`src/rtl/commutation_pkg.sv`:
```
// Shared types and helpers for the matrix-converter commutation controller.
package commutation_pkg;

    // Per-phase FSM states: idle, steady conduction, four commutation steps.
    typedef enum logic [2:0] {
        ST_OFF = 3'd0,
        ST_ON  = 3'd1,
        ST_S1  = 3'd2,
        ST_S2  = 3'd3,
        ST_S3  = 3'd4,
        ST_S4  = 3'd5
    } phase_state_e;

    // Load codes selecting the input line of a phase.
    localparam logic [1:0] CODE_A   = 2'b00;
    localparam logic [1:0] CODE_B   = 2'b01;
    localparam logic [1:0] CODE_C   = 2'b10;
    localparam logic [1:0] CODE_INV = 2'b11;

    // Per-phase gate field: [5:4] input a {fwd,rev}, [3:2] input b, [1:0] input c.
    localparam int unsigned FIELD_W = 6;
    localparam int unsigned CODE_W  = 2;

    // Places a {fwd,rev} device pair into the field slot of one input line.
    function automatic logic [FIELD_W-1:0] dev_mask(input logic [1:0] src,
                                                    input logic fwd,
                                                    input logic rev);
        logic [FIELD_W-1:0] m;
        m = '0;
        case (src)
            CODE_A:  m = {fwd, rev, 4'b0000};
            CODE_B:  m = {2'b00, fwd, rev, 2'b00};
            CODE_C:  m = {4'b0000, fwd, rev};
            default: m = '0;
        endcase
        return m;
    endfunction

    // Gate pattern for a phase; the conducting device is fwd when sg = 1, rev when sg = 0.
    function automatic logic [FIELD_W-1:0] step_pattern(input phase_state_e st,
                                                        input logic [1:0]   sel,
                                                        input logic [1:0]   tgt,
                                                        input logic         sg);
        logic [FIELD_W-1:0] p;
        p = '0;
        case (st)
            ST_ON:   p = dev_mask(sel, 1'b1, 1'b1);
            ST_S1:   p = dev_mask(sel, sg, ~sg);
            ST_S2:   p = dev_mask(sel, sg, ~sg) | dev_mask(tgt, sg, ~sg);
            ST_S3:   p = dev_mask(tgt, sg, ~sg);
            ST_S4:   p = dev_mask(tgt, 1'b1, 1'b1);
            default: p = '0;
        endcase
        return p;
    endfunction

endpackage

```
`src/rtl/commutation_phase.sv`:
```
// One output phase: source-selection FSM with four-step commutation and dwell counter.
module commutation_phase
    import commutation_pkg::*;
#(
    parameter int unsigned STEP_CYC = 2,
    parameter int unsigned CNT_W    = 4
) (
    input  logic               clk,
    input  logic               rst,
    input  logic               en,
    input  logic [CODE_W-1:0]  code,
    input  logic               sign,
    output logic [FIELD_W-1:0] pattern_c,
    output logic               busy_c,
    output logic               invalid_c
);

    localparam logic [CNT_W-1:0] LAST_CNT = CNT_W'(STEP_CYC - 1);

    phase_state_e      state_q, state_d;
    logic [CODE_W-1:0] sel_q, sel_d;
    logic [CODE_W-1:0] tgt_q, tgt_d;
    logic              sg_q, sg_d;
    logic [CNT_W-1:0]  cnt_q, cnt_d;
    logic              step_done;

    assign step_done = (cnt_q == LAST_CNT);

    // State, selection, frozen sign and dwell counter registers.
    always_ff @(posedge clk or posedge rst) begin
        if (rst) begin
            state_q <= ST_OFF;
            sel_q   <= CODE_A;
            tgt_q   <= CODE_A;
            sg_q    <= 1'b0;
            cnt_q   <= '0;
        end else begin
            state_q <= state_d;
            sel_q   <= sel_d;
            tgt_q   <= tgt_d;
            sg_q    <= sg_d;
            cnt_q   <= cnt_d;
        end
    end

    // Next-state logic; the end of S4 re-evaluates the code so a pending change starts S1 at once.
    always_comb begin
        state_d   = state_q;
        sel_d     = sel_q;
        tgt_d     = tgt_q;
        sg_d      = sg_q;
        cnt_d     = cnt_q;
        invalid_c = 1'b0;
        if (!en) begin
            state_d = ST_OFF;
            cnt_d   = '0;
        end else begin
            case (state_q)
                ST_OFF: begin
                    if (code == CODE_INV) begin
                        invalid_c = 1'b1;
                    end else begin
                        state_d = ST_ON;
                        sel_d   = code;
                    end
                end
                ST_ON: begin
                    if (code == CODE_INV) begin
                        invalid_c = 1'b1;
                    end else if (code != sel_q) begin
                        tgt_d   = code;
                        sg_d    = sign;
                        cnt_d   = '0;
                        state_d = ST_S1;
                    end
                end
                ST_S1: begin
                    if (step_done) begin
                        cnt_d   = '0;
                        state_d = ST_S2;
                    end else begin
                        cnt_d = cnt_q + CNT_W'(1);
                    end
                end
                ST_S2: begin
                    if (step_done) begin
                        cnt_d   = '0;
                        state_d = ST_S3;
                    end else begin
                        cnt_d = cnt_q + CNT_W'(1);
                    end
                end
                ST_S3: begin
                    if (step_done) begin
                        cnt_d   = '0;
                        state_d = ST_S4;
                    end else begin
                        cnt_d = cnt_q + CNT_W'(1);
                    end
                end
                ST_S4: begin
                    if (step_done) begin
                        cnt_d   = '0;
                        sel_d   = tgt_q;
                        state_d = ST_ON;
                        if (code == CODE_INV) begin
                            invalid_c = 1'b1;
                        end else if (code != tgt_q) begin
                            tgt_d   = code;
                            sg_d    = sign;
                            state_d = ST_S1;
                        end
                    end else begin
                        cnt_d = cnt_q + CNT_W'(1);
                    end
                end
                default: begin
                    state_d = ST_OFF;
                    cnt_d   = '0;
                end
            endcase
        end
    end

    // Gate pattern and busy flag decoded from the registered state.
    always_comb begin
        pattern_c = step_pattern(state_q, sel_q, tgt_q, sg_q);
        busy_c    = (state_q == ST_S1) || (state_q == ST_S2) ||
                    (state_q == ST_S3) || (state_q == ST_S4);
    end

endmodule

```
`src/rtl/commutation_ctrl.sv`:
```
// Matrix-converter switch driver: NPH phases, run enable, sticky fault/invalid flags, gated output register.
module commutation_ctrl
    import commutation_pkg::*;
#(
    parameter int unsigned NPH      = 3,
    parameter int unsigned STEP_CYC = 2,
    parameter int unsigned CNT_W    = 4
) (
    input  logic                 clk,
    input  logic                 rst,
    input  logic                 start,
    input  logic                 short,
    input  logic [NPH-1:0]       CurrentSign,
    input  logic [CODE_W*NPH-1:0] DesiredLoad,
    output logic [FIELD_W*NPH-1:0] Sout,
    output logic [NPH-1:0]       busy,
    output logic                 fault,
    output logic                 invalid_seen
);

    localparam int unsigned SOUT_W = FIELD_W * NPH;

    logic              en_q;
    logic [SOUT_W-1:0] pat_c;
    logic [NPH-1:0]    busy_c;
    logic [NPH-1:0]    inv_c;

    // Phase 0 sits in the most significant slot of every per-phase bus.
    for (genvar p = 0; p < NPH; p++) begin : g_phase
        localparam int unsigned IDX = NPH - 1 - p;
        commutation_phase #(
            .STEP_CYC (STEP_CYC),
            .CNT_W    (CNT_W)
        ) u_phase (
            .clk       (clk),
            .rst       (rst),
            .en        (en_q),
            .code      (DesiredLoad[CODE_W*IDX +: CODE_W]),
            .sign      (CurrentSign[IDX]),
            .pattern_c (pat_c[FIELD_W*IDX +: FIELD_W]),
            .busy_c    (busy_c[IDX]),
            .invalid_c (inv_c[IDX])
        );
    end

    // Run enable, sticky flags and the output register; a live or latched short forces all gates off.
    always_ff @(posedge clk or posedge rst) begin
        if (rst) begin
            en_q         <= 1'b0;
            fault        <= 1'b0;
            invalid_seen <= 1'b0;
            busy         <= '0;
            Sout         <= '0;
        end else begin
            en_q         <= start;
            fault        <= fault | short;
            invalid_seen <= invalid_seen | (|inv_c);
            busy         <= busy_c;
            if (fault || short) begin
                Sout <= '0;
            end else begin
                Sout <= pat_c;
            end
        end
    end

endmodule

```
`config.mk`:
```
export PLATFORM = ihp-sg13g2
export DESIGN_NAME = commutation_ctrl
export DESIGN_NICKNAME = d
export VERILOG_FILES = /design/src/rtl/commutation_pkg.sv /design/src/rtl/commutation_phase.sv /design/src/rtl/commutation_ctrl.sv
export SDC_FILE = /design/constraint.sdc
export NUM_CORES = 1
export LEC_CHECK = 0
export BUFFER_PORTS_ARGS = -buffer_cell sg13g2_buf_2
export CAP_MARGIN = 20
export CORE_MARGIN = 17
export CORE_UTILIZATION = 25
export CTS_CLUSTER_SIZE = 6
export DETAILED_ROUTE_END_ITERATION = 6
export HOLD_SLACK_MARGIN = 0.15
export PLACE_DENSITY_LB_ADDON = 0.1
export REMOVE_ABC_BUFFERS = 1
export SLEW_MARGIN = 10
export SYNTH_ARGS = -nofsm -noshare
export SYNTH_HDL_FRONTEND = slang
export SYNTH_SLANG_ARGS = --single-unit
```
`constraint.sdc`:
```
create_clock -name clk -period 2.37 [get_ports clk]
set_input_delay 0.1185 -clock clk [delete_from_list [all_inputs] [get_ports clk]]
set_output_delay 0.1185 -clock clk [all_outputs]
set_load 0.01 [all_outputs]
```
==> flow_metrics.tcl, run 1 <==
set metrics [dict create \
    use_metal2 0.109 \
    r2r-end "g_phase[1].u_phase.tgt_q[1]" \
    drv_slew 0 \
    drc 0 \
    hp-class "in -> async" \
    synth_seq_cells 60 \
    clk_path_buf_depth 2 \
    vias 3144 \
    ff2ff_setup_slack_ns 1.01 \
    drt-metal2-wl_um 6540 \
    initial_core_util 0.258 \
    relSlewSlack 0.869 \
    syn_area_per_cell_um2 15.3 \
    ff2ff_path_depth 6 \
    drt_iter0_markers 136 \
    end_kind "flip-flop" \
    powerDensity_nw_per_um2 553 \
    cp.arrival_ns 1.54 \
    critPathRequiredTime_ns 2.55 \
    violations "fanout limit" \
    rows 42 \
    use_metal4 0 \
    slowest_stage "nand4_1" \
    core_um2 25900 \
    antenna_found_initial 0 \
    ir_drop_v 0.00899 \
    viasPerCell 6.30 \
    critPathKind "reg -> reg" \
    start_kind "flip-flop" \
    finalHoldViolCount 0 \
    grt-ovfl-total 0 \
    p_leak_nw 1170 \
    seq_area_frac_synth 0.440 \
    fmax_mhz 735 \
    area_growth_pct 15.3 \
    grt_max_degree 17 \
    status "finished, violations left" \
    clock_latency_ns 0.30 \
    ios 36 \
    wire_per_inst_um 25.3 \
    layout_setup_ws_ns 1.01 \
    metal3_usage 0.0756 \
    die-area_um2 39000 \
    wl_metal3_um 5840 \
    dpl.hpwl_um 9720 \
    gp_congestion 0.453 \
    port_buffers 35 \
    pre_cts_ws_ns 0.990 \
    drv_fanout 1 \
    nets 510 \
    syn_area_um2 6680 \
    yosysUniqueCellTypes 37 \
    fin_crit_sh 0.574 \
    critPathMaxStageDelay_ns 0.32 \
    cp_cell_sequence "buf_1, nor2b_2, and4_2, nor3_2, nand4_1, mux2_1" \
    clkSinkCount 60 \
    cts_max_level 4 \
    rsz0062_at_grt "no" \
    final_layout_size_suffix_gt1_frac 0.144 \
    yosys_warnings 1 \
    period_needed_ns 1.36 \
    grt_util_all_layers 0.0453 \
    wl_metal4_um 221 \
    antenna_cells 0 \
    setup_tns_ns 0 \
    clk_pin_slew_ns 0.03 \
    synthCells 438 \
    cts_tree "done" \
    die_w_um 197 \
    critPathMaxFanout 7 \
    busiest_layer "Metal2" \
    cap_violations 0 \
    grt_pass1_wl_um 20000 \
    postRouteAntennaNets 0 \
    root_buffer "buf_8" \
    synthFlopType "dfrbpq_1" \
    fp.dieH_um 197 \
    skew_ns 0.00512 \
    setup_viol 0 \
    firstDrtPassIters 4 \
    worst_slew_pin_slew_ns 0.329 \
    reg2reg_from "g_phase[1].u_phase.state_q[1]" \
    numCtsBuffers 17 \
    tap_cells 0 \
    finalWirelength_um 12600 \
    grt_pass1_vias 3207 \
]
## synth_stat cells, types with 2 or more instances
cell	n	area share
dfrbpq_1	60	0.44
nor2_1	49	0.053
o21ai_1	48	0.065
a21oi_1	36	0.049
nand2_1	36	0.039
mux2_1	22	0.060
inv_1	19	0.015
nand2b_1	19	0.026
nor2b_1	19	0.026
a22oi_1	17	0.028
nor3_1	16	0.022
nand3_1	11	0.015
buf_1	10	0.011
buf_2	9	0.012
buf_8	7	0.025
or2_1	7	0.0095
a21o_1	5	0.0095
and2_1	5	0.0068
buf_4	5	0.011
nand4_1	5	0.0081
nor2b_2	5	0.0095
nand3b_1	3	0.0057
nor2_2	3	0.0049
xnor2_1	3	0.0065
xor2_1	3	0.0065
a221oi_1	2	0.0043
inv_2	2	0.0022
nand2_2	2	0.0033
nor3_2	2	0.0049
## cell usage in the layout (no fill, tap or decap), types with 7 or more instances in the layout
cell / count
a21oi_1: 36
a22oi_1: 17
buf_1: 26
buf_16: 16
buf_2: 35
dfrbpq_1: 60
dlygate4sd3_1: 11
inv_1: 23
mux2_1: 22
nand2_1: 36
nand2b_1: 19
nand3_1: 11
nor2_1: 49
nor2b_1: 19
nor3_1: 16
o21ai_1: 48
or2_1: 7
## layer usage
layer / vias to the layer above / share of wire
Metal3: 53 / 0.46
Metal5: - / 0.00063
Metal4: 3 / 0.018
Metal1: 1656 / -
Metal2: 1432 / 0.52
## flip-flops by register name (all words and copies together) (netlist names)
register	cells
invalid_seen	1
g_phase.u_phase.state_q	9
en_q	1
fault	1
busy	3
g_phase.u_phase.tgt_q	6
g_phase.u_phase.cnt_q	12
g_phase.u_phase.sel_q	6
Sout	18
g_phase.u_phase.sg_q	3
## worst max-delay path, delay by kind of cell (launching register included)
kind / cells / cell delay, ns
buffers and inverters: 1 / 0.16
DFF: 1 / 0.21
muxes: 1 / 0.21
and+or+nand+nor: 4 / 0.67
## layout make-up
type                       count  area (um2)
clock buffer                  17         749
timing repair buffer          72         686
sequential                    60        2940
fill                        1788       18200
multi-input combinational    324        3180
clock inverter                 4        21.8
inverter                      22         129
## kinds of logic after synthesis
logic type | after synthesis | synth area share
buffers and inverters | 54 | 0.0847
multiplexers | 22 | 0.0597
AO/OA/AOI/OAI | 109 | 0.158
XOR/XNOR | 6 | 0.0130
AND/OR/NAND/NOR | 187 | 0.245
flip-flops | 60 | 0.440
## through the flow
step / cells / utilization / cell area [um2] / power, mW / hold slack, ns
2_1_floorplan: 406 / - / 6250 / 2.57 / 0.151
3_3_place_gp: 467 / 0.261 / 6750 / 2.88 / 0.210
3_5_place_dp: 467 / 0.261 / 6750 / 2.87 / 0.213
4_1_cts: 499 / 0.297 / 7700 / 4.30 / 0.154
5_1_grt: 499 / 0.297 / 7700 / 4.50 / 0.159
6_report: 499 / 0.297 / 7700 / 4.26 / 0.169
## worst max-delay path by stage
stage	end	slack, ns	cells after the start	startpoint
after floorplan	Sout[0]	0.99	1	rst
after global placement	g_phase[1].u_phase.sg_q	1.07	6	g_phase[1].u_phase.state_q[1]
after detailed placement	g_phase[1].u_phase.tgt_q[1]	0.99	6	g_phase[1].u_phase.state_q[1]
after CTS	g_phase[1].u_phase.tgt_q[1]	0.98	6	g_phase[1].u_phase.state_q[1]
after global routing	g_phase[1].u_phase.tgt_q[1]	0.90	6	g_phase[1].u_phase.state_q[1]
final	g_phase[1].u_phase.tgt_q[1]	1.01	6	g_phase[1].u_phase.state_q[1]
## power breakdown
| group | switching, mW | internal [mW] |
|---|---|---|
| clock network | 0.381 | 1.01 |
| registers | 0.181 | 1.66 |
| logic | 0.567 | 0.455 |
| total | 1.13 | 3.13 |
## what timing repair did
| action | 4_1_cts | 5_1_grt |
|---|---|---|
| setup endpoints to repair | 0 | 0 |
| resized for setup | 0 | 0 |
| setup buffers | 0 | 0 |
| hold buffers | 11 | 0 |
| hold endpoints to repair | 20 | 0 |
Note: power is estimated with default switching activity, not from simulation.
==> run 2, diff against run 1 <==
Clock period 2.37 ns to 1.2 ns, I/O delays scaled along.
==> run 2 against run 1 <==
Net effect: the flow still finishes with violations (fanout limit); sequential share of layout area fell by 1.4 points; clock skew hardly changed; final cell count increased by 6.8%.
==> flow_metrics.tcl, run 2 (synthesis gave the netlist of run 1 again) <==
set metrics [dict create \
    status "finished, violations left" \
    violations "fanout limit" \
    skew_ns 0.00552 \
    setup_viol 0 \
    grt_pass1_wl_um 21100 \
    powerDensity_nw_per_um2 1080 \
    hold_end "en_q" \
    numCtsBuffers 17 \
    port_buffers 35 \
    vias 3206 \
    grt_util_all_layers 0.0473 \
    final_area_um2 8020 \
    grt_max_degree 17 \
    postPlaceCellArea_um2 7010 \
    critPathMaxFanout 6 \
    whs_path_depth 2 \
    period_needed_ns 1.13 \
    final_layout_size_suffix_gt1_frac 0.165 \
    fp.dieH_um 197 \
    tap_cells 0 \
    critPathRequiredTime_ns 1.38 \
    finalHoldViolCount 0 \
    crit_path_frequent_cell "buf_2" \
    hp-class "in -> reg" \
    regMostFlops "Sout" \
    rows 42 \
    grt-ovfl-total 0 \
    firstDrtPassIters 4 \
    finalWirelength_um 13000 \
    relSlewSlack 0.900 \
    root_buffer "buf_8" \
    drt-metal2-wl_um 7000 \
    drt_iter0_markers 94 \
    grt_pass1_vias 3327 \
    cp_cell_sequence "dlygate4sd3_1, buf_2, nand2_1, a21o_1, a21oi_2, nor3_2, nand4_1, buf_2, mux2_1" \
    postRouteAntennaNets 0 \
    reg2reg_from "g_phase[1].u_phase.cnt_q[0]" \
    ff2ff_path_depth 7 \
    critPathKind "in -> reg" \
    whs_ns 0.229 \
    fin_crit_sh 0.940 \
    fmax_mhz 887 \
    r2r-end "g_phase[1].u_phase.tgt_q[1]" \
    critPathMaxStageDelay_ns 0.36 \
    reg.largest.list "Sout (18), g_phase.u_phase.cnt_q (12), g_phase.u_phase.state_q (9)" \
    top_layer_used "Metal4" \
    cts_max_level 4 \
    die_w_um 197 \
    antenna_found_initial 0 \
    antenna_cells 0 \
    drc 0 \
    post-route-util 0.309 \
    clk_pin_slew_ns 0.03 \
    wire_per_inst_um 24.4 \
    initial_core_util 0.258 \
    clk_path_buf_depth 2 \
    gp_congestion 0.453 \
    nets 544 \
    final_cell_mix "58 x dfrbpq_1, 49 x nor2_1, 48 x o21ai_1" \
    crit_path_start "DesiredLoad[2]" \
    clock_latency_ns 0.30 \
    wl_metal3_um 5900 \
    viasPerCell 6.02 \
    drv_slew 0 \
    setup_tns_ns 0 \
    cap_violations 0 \
    path_buf_inv 3 \
    largest_register_ffs 18 \
    end_kind "flip-flop" \
    worst_slew_pin_slew_ns 0.252 \
    area_growth_pct 20.0 \
    core_um2 25900 \
    dpl.hpwl_um 9950 \
    crit_family "buffers and inverters" \
    cp.arrival_ns 1.31 \
    min_from "start" \
    wl_metal4_um 91 \
    p_leak_nw 1160 \
    drv_fanout 1 \
    start_kind "primary input" \
    final_common_cell "dfrbpq_1" \
    cts_tree "done" \
    clkSinkCount 60 \
    die-area_um2 39000 \
    ir_drop_v 0.0186 \
    ios 36 \
    slowest_stage "dlygate4sd3_1" \
    ff2ff_setup_slack_ns 0.08 \
]
## run 2: what timing repair did
action                                  CTS  global route
setup buffers                             0             3
endpoints found under the hold margin    31             0
endpoints found under the setup margin    0            20
gates resized for setup                   0             7
hold buffers                             12             0
## run 2: report_power, final
group          internal, mW  switching [mW]
Combinational          1.04            1.23
Sequential             3.28           0.312
Clock                  2.00           0.782
## run 2: worst reg2reg max path, delay by kind of cell (launching register included)
kind,cells,stage delay [ns]
AOI/OAI and AO/OA,1,0.08
buffers and inverters,1,0.13
and+or+nand+nor,4,0.48
muxes,1,0.13
DFF,1,0.17
## run 2: per-stage QoR
stage | std cells | total power, mW | setup slack (ns)
finish | 533 | 8.64 | 0.0724
detailed placement | 497 | 5.81 | 0.0338
CTS | 530 | 8.67 | 0.0229
floorplan | 406 | 5.08 | -0.120
global route | 533 | 9.12 | -0.00463
global placement | 497 | 5.83 | 0.0490
## run 2: how the worst max path moves through the flow
stage	end	cells past startpoint
6_report	g_phase[1].u_phase.tgt_q[1]	9
5_1_grt	g_phase[2].u_phase.sg_q	7
4_1_cts	g_phase[1].u_phase.tgt_q[1]	6
3_5_place_dp	Sout[6]	6
3_3_place_gp	g_phase[1].u_phase.sel_q[0]	6
2_1_floorplan	Sout[0]	1
## run 2: layout make-up
type                            count  area, um2
Fill cell                        1750      17900
Clock inverter                      4       21.8
Multi-Input combinational cell    324       3180
Inverter                           22        129
Clock buffer                       17        749
Timing Repair Buffer              106        989
Sequential cell                    60       2940
## run 2: routing by layer
metal | track usage | up-vias
Metal3 | 0.0789 | 21
Metal1 | - | 1727
Metal5 | 0 | -
Metal2 | 0.114 | 1458
Metal4 | 0 | 0
==> run 3, diff against run 2 <==
Settings changed: CORE_UTILIZATION 25 to 45.
==> run 3 against run 2 <==
Net effect: the flow still finishes with violations (fanout limit); clock skew decreased by 0.00068 ns; register-to-register slack worse by 0.02 ns; final area fell by 3.8%; fmax decreased by 0.84%; power down 14%; routed wire length decreased by 11%; final cell count grew 0.56%; clock power fell by 43%; setup slack got worse by 0.0096 ns; largest cell class unchanged.
==> flow_metrics.tcl, run 3 (synthesis gave the netlist of run 1 again) <==
set metrics [dict create \
    reg.largest.list "Sout (18), g_phase.u_phase.cnt_q (12), g_phase.u_phase.state_q (9)" \
    regMostFlops "Sout" \
    end_kind "flip-flop" \
    clock_latency_ns 0.33 \
    clk_path_buf_depth 2 \
    largest_register_ffs 18 \
    critPathMaxFanout 4 \
    hp-class "in -> reg" \
    dpl.cell_count 495 \
    vias 3236 \
    final_layout_size_suffix_gt1_frac 0.166 \
    dpl.hpwl_um 8730 \
    cts_tree "done" \
    grt_util_all_layers 0.0683 \
    relSlewSlack 0.920 \
    postPlaceCellArea_um2 7010 \
    pre_cts_ws_ns 0.0442 \
    drv_slew 0 \
    finalWirelength_um 11600 \
    tap_cells 0 \
    cap_violations 0 \
    area_growth_pct 15.4 \
    finalHoldViolCount 0 \
    critPathKind "reg -> reg" \
    gp_congestion 0.461 \
    crit_path_start "g_phase[1].u_phase.cnt_q[0]" \
    setup_viol 0 \
    status "finished, violations left" \
    min_from "start" \
    finalPower_mw 7.42 \
    stdcell_count 536 \
    cts_max_level 4 \
    firstDrtPassIters 4 \
    die_w_um 156 \
    ios 36 \
    antenna_found_initial 0 \
    drv_fanout 1 \
    wire_per_inst_um 21.7 \
    grt_pass1_wl_um 19400 \
    fp.dieH_um 156 \
    drt_iter0_markers 214 \
    fmax_mhz 879 \
    core_um2 14200 \
    final_common_cell "dfrbpq_1" \
    reg2reg_from "g_phase[1].u_phase.cnt_q[0]" \
    die-area_um2 24300 \
    clk_pin_slew_ns 0.03 \
    initial_core_util 0.470 \
    final_area_um2 7710 \
    grt-ovfl-total 0 \
    start_kind "flip-flop" \
    powerDensity_nw_per_um2 963 \
    skew_ns 0.00484 \
    port_buffers 35 \
    critPathRequiredTime_ns 1.41 \
    setup_tns_ns 0 \
    postRouteAntennaNets 0 \
    rsz0062_at_grt "yes" \
    fin_crit_sh 0.948 \
    drc 0 \
    grt_pass1_vias 3296 \
    post-route-util 0.542 \
    final_cell_mix "59 x dfrbpq_1, 50 x buf_1, 48 x o21ai_1, 48 x nor2_1, 42 x buf_2" \
    worst_slew_pin_slew_ns 0.201 \
    rows 31 \
    grt_max_degree 17 \
    numCtsBuffers 17 \
    antenna_cells 0 \
    clkSinkCount 60 \
    cp.arrival_ns 1.35 \
    nets 547 \
    root_buffer "buf_4" \
    period_needed_ns 1.14 \
    whs_ns 0.204 \
    p_leak_nw 448 \
    viasPerCell 6.04 \
    ir_drop_v 0.00995 \
    violations "fanout limit" \
    layout_setup_ws_ns 0.0628 \
]
run 3: changes by cell type in the layout (fill, tap and decap cells not counted), moves of 2 or more:
cell | before | now
buf_8 | 2 | 18
buf_16 | 16 | 0
buf_2 | 44 | 42
buf_1 | 47 | 50
buf_4 | 2 | 4
run 3: layout make-up:
| type | instances | area (um2) |
|---|---|---|
| fill | 817 | 6520 |
| multi-input combinational | 324 | 3200 |
| sequential | 60 | 2940 |
| timing repair buffer | 109 | 1030 |
| clock buffer | 17 | 392 |
| inverter | 22 | 129 |
| clock inverter | 4 | 21.8 |
run 3: worst paths after layout:
| check | depth (start not counted) | slack (ns) | to |
|---|---|---|---|
| min | 2 | 0.20 | en_q |
| min in group asynchronous | 3 | 0.47 | Sout[8] |
| max reg2reg | 7 | 0.06 | g_phase[1].u_phase.sg_q |
| max in group asynchronous | 5 | 0.42 | en_q |
| min reg2reg | 2 | 0.29 | invalid_seen |
| max | 7 | 0.06 | g_phase[1].u_phase.sg_q |
run 3: worst max-delay path, stage by stage, from the launching register on:
cell and delay (ns):
dfrbpq_1 0.18, nor2b_2 0.11, and2_2 0.14, a21oi_2 0.08, nor3_2 0.12, nand4_1 0.13, buf_2 0.13, mux2_1 0.13
run 3: timing repair:
| item | CTS | global route |
|---|---|---|
| endpoints found under the hold margin | 29 | 0 |
| setup buffers | 0 | 8 |
| hold buffers | 12 | 0 |
| resized for setup | 0 | 6 |
| setup endpoints to repair | 0 | 14 |
run 3: per-layer routing:
metal	routed length [um]	vias up	global-route usage
Metal5	0	-	0
Metal4	282	0	0
Metal3	4870	62	0.101
Metal2	6460	1445	0.181
Metal1	-	1729	-
run 3: power by group:
group / switching (mW) / internal (mW)
logic: 1.24 / 1.05
registers: 0.282 / 3.27
clock network: 0.573 / 1.01
total: 2.09 / 5.33
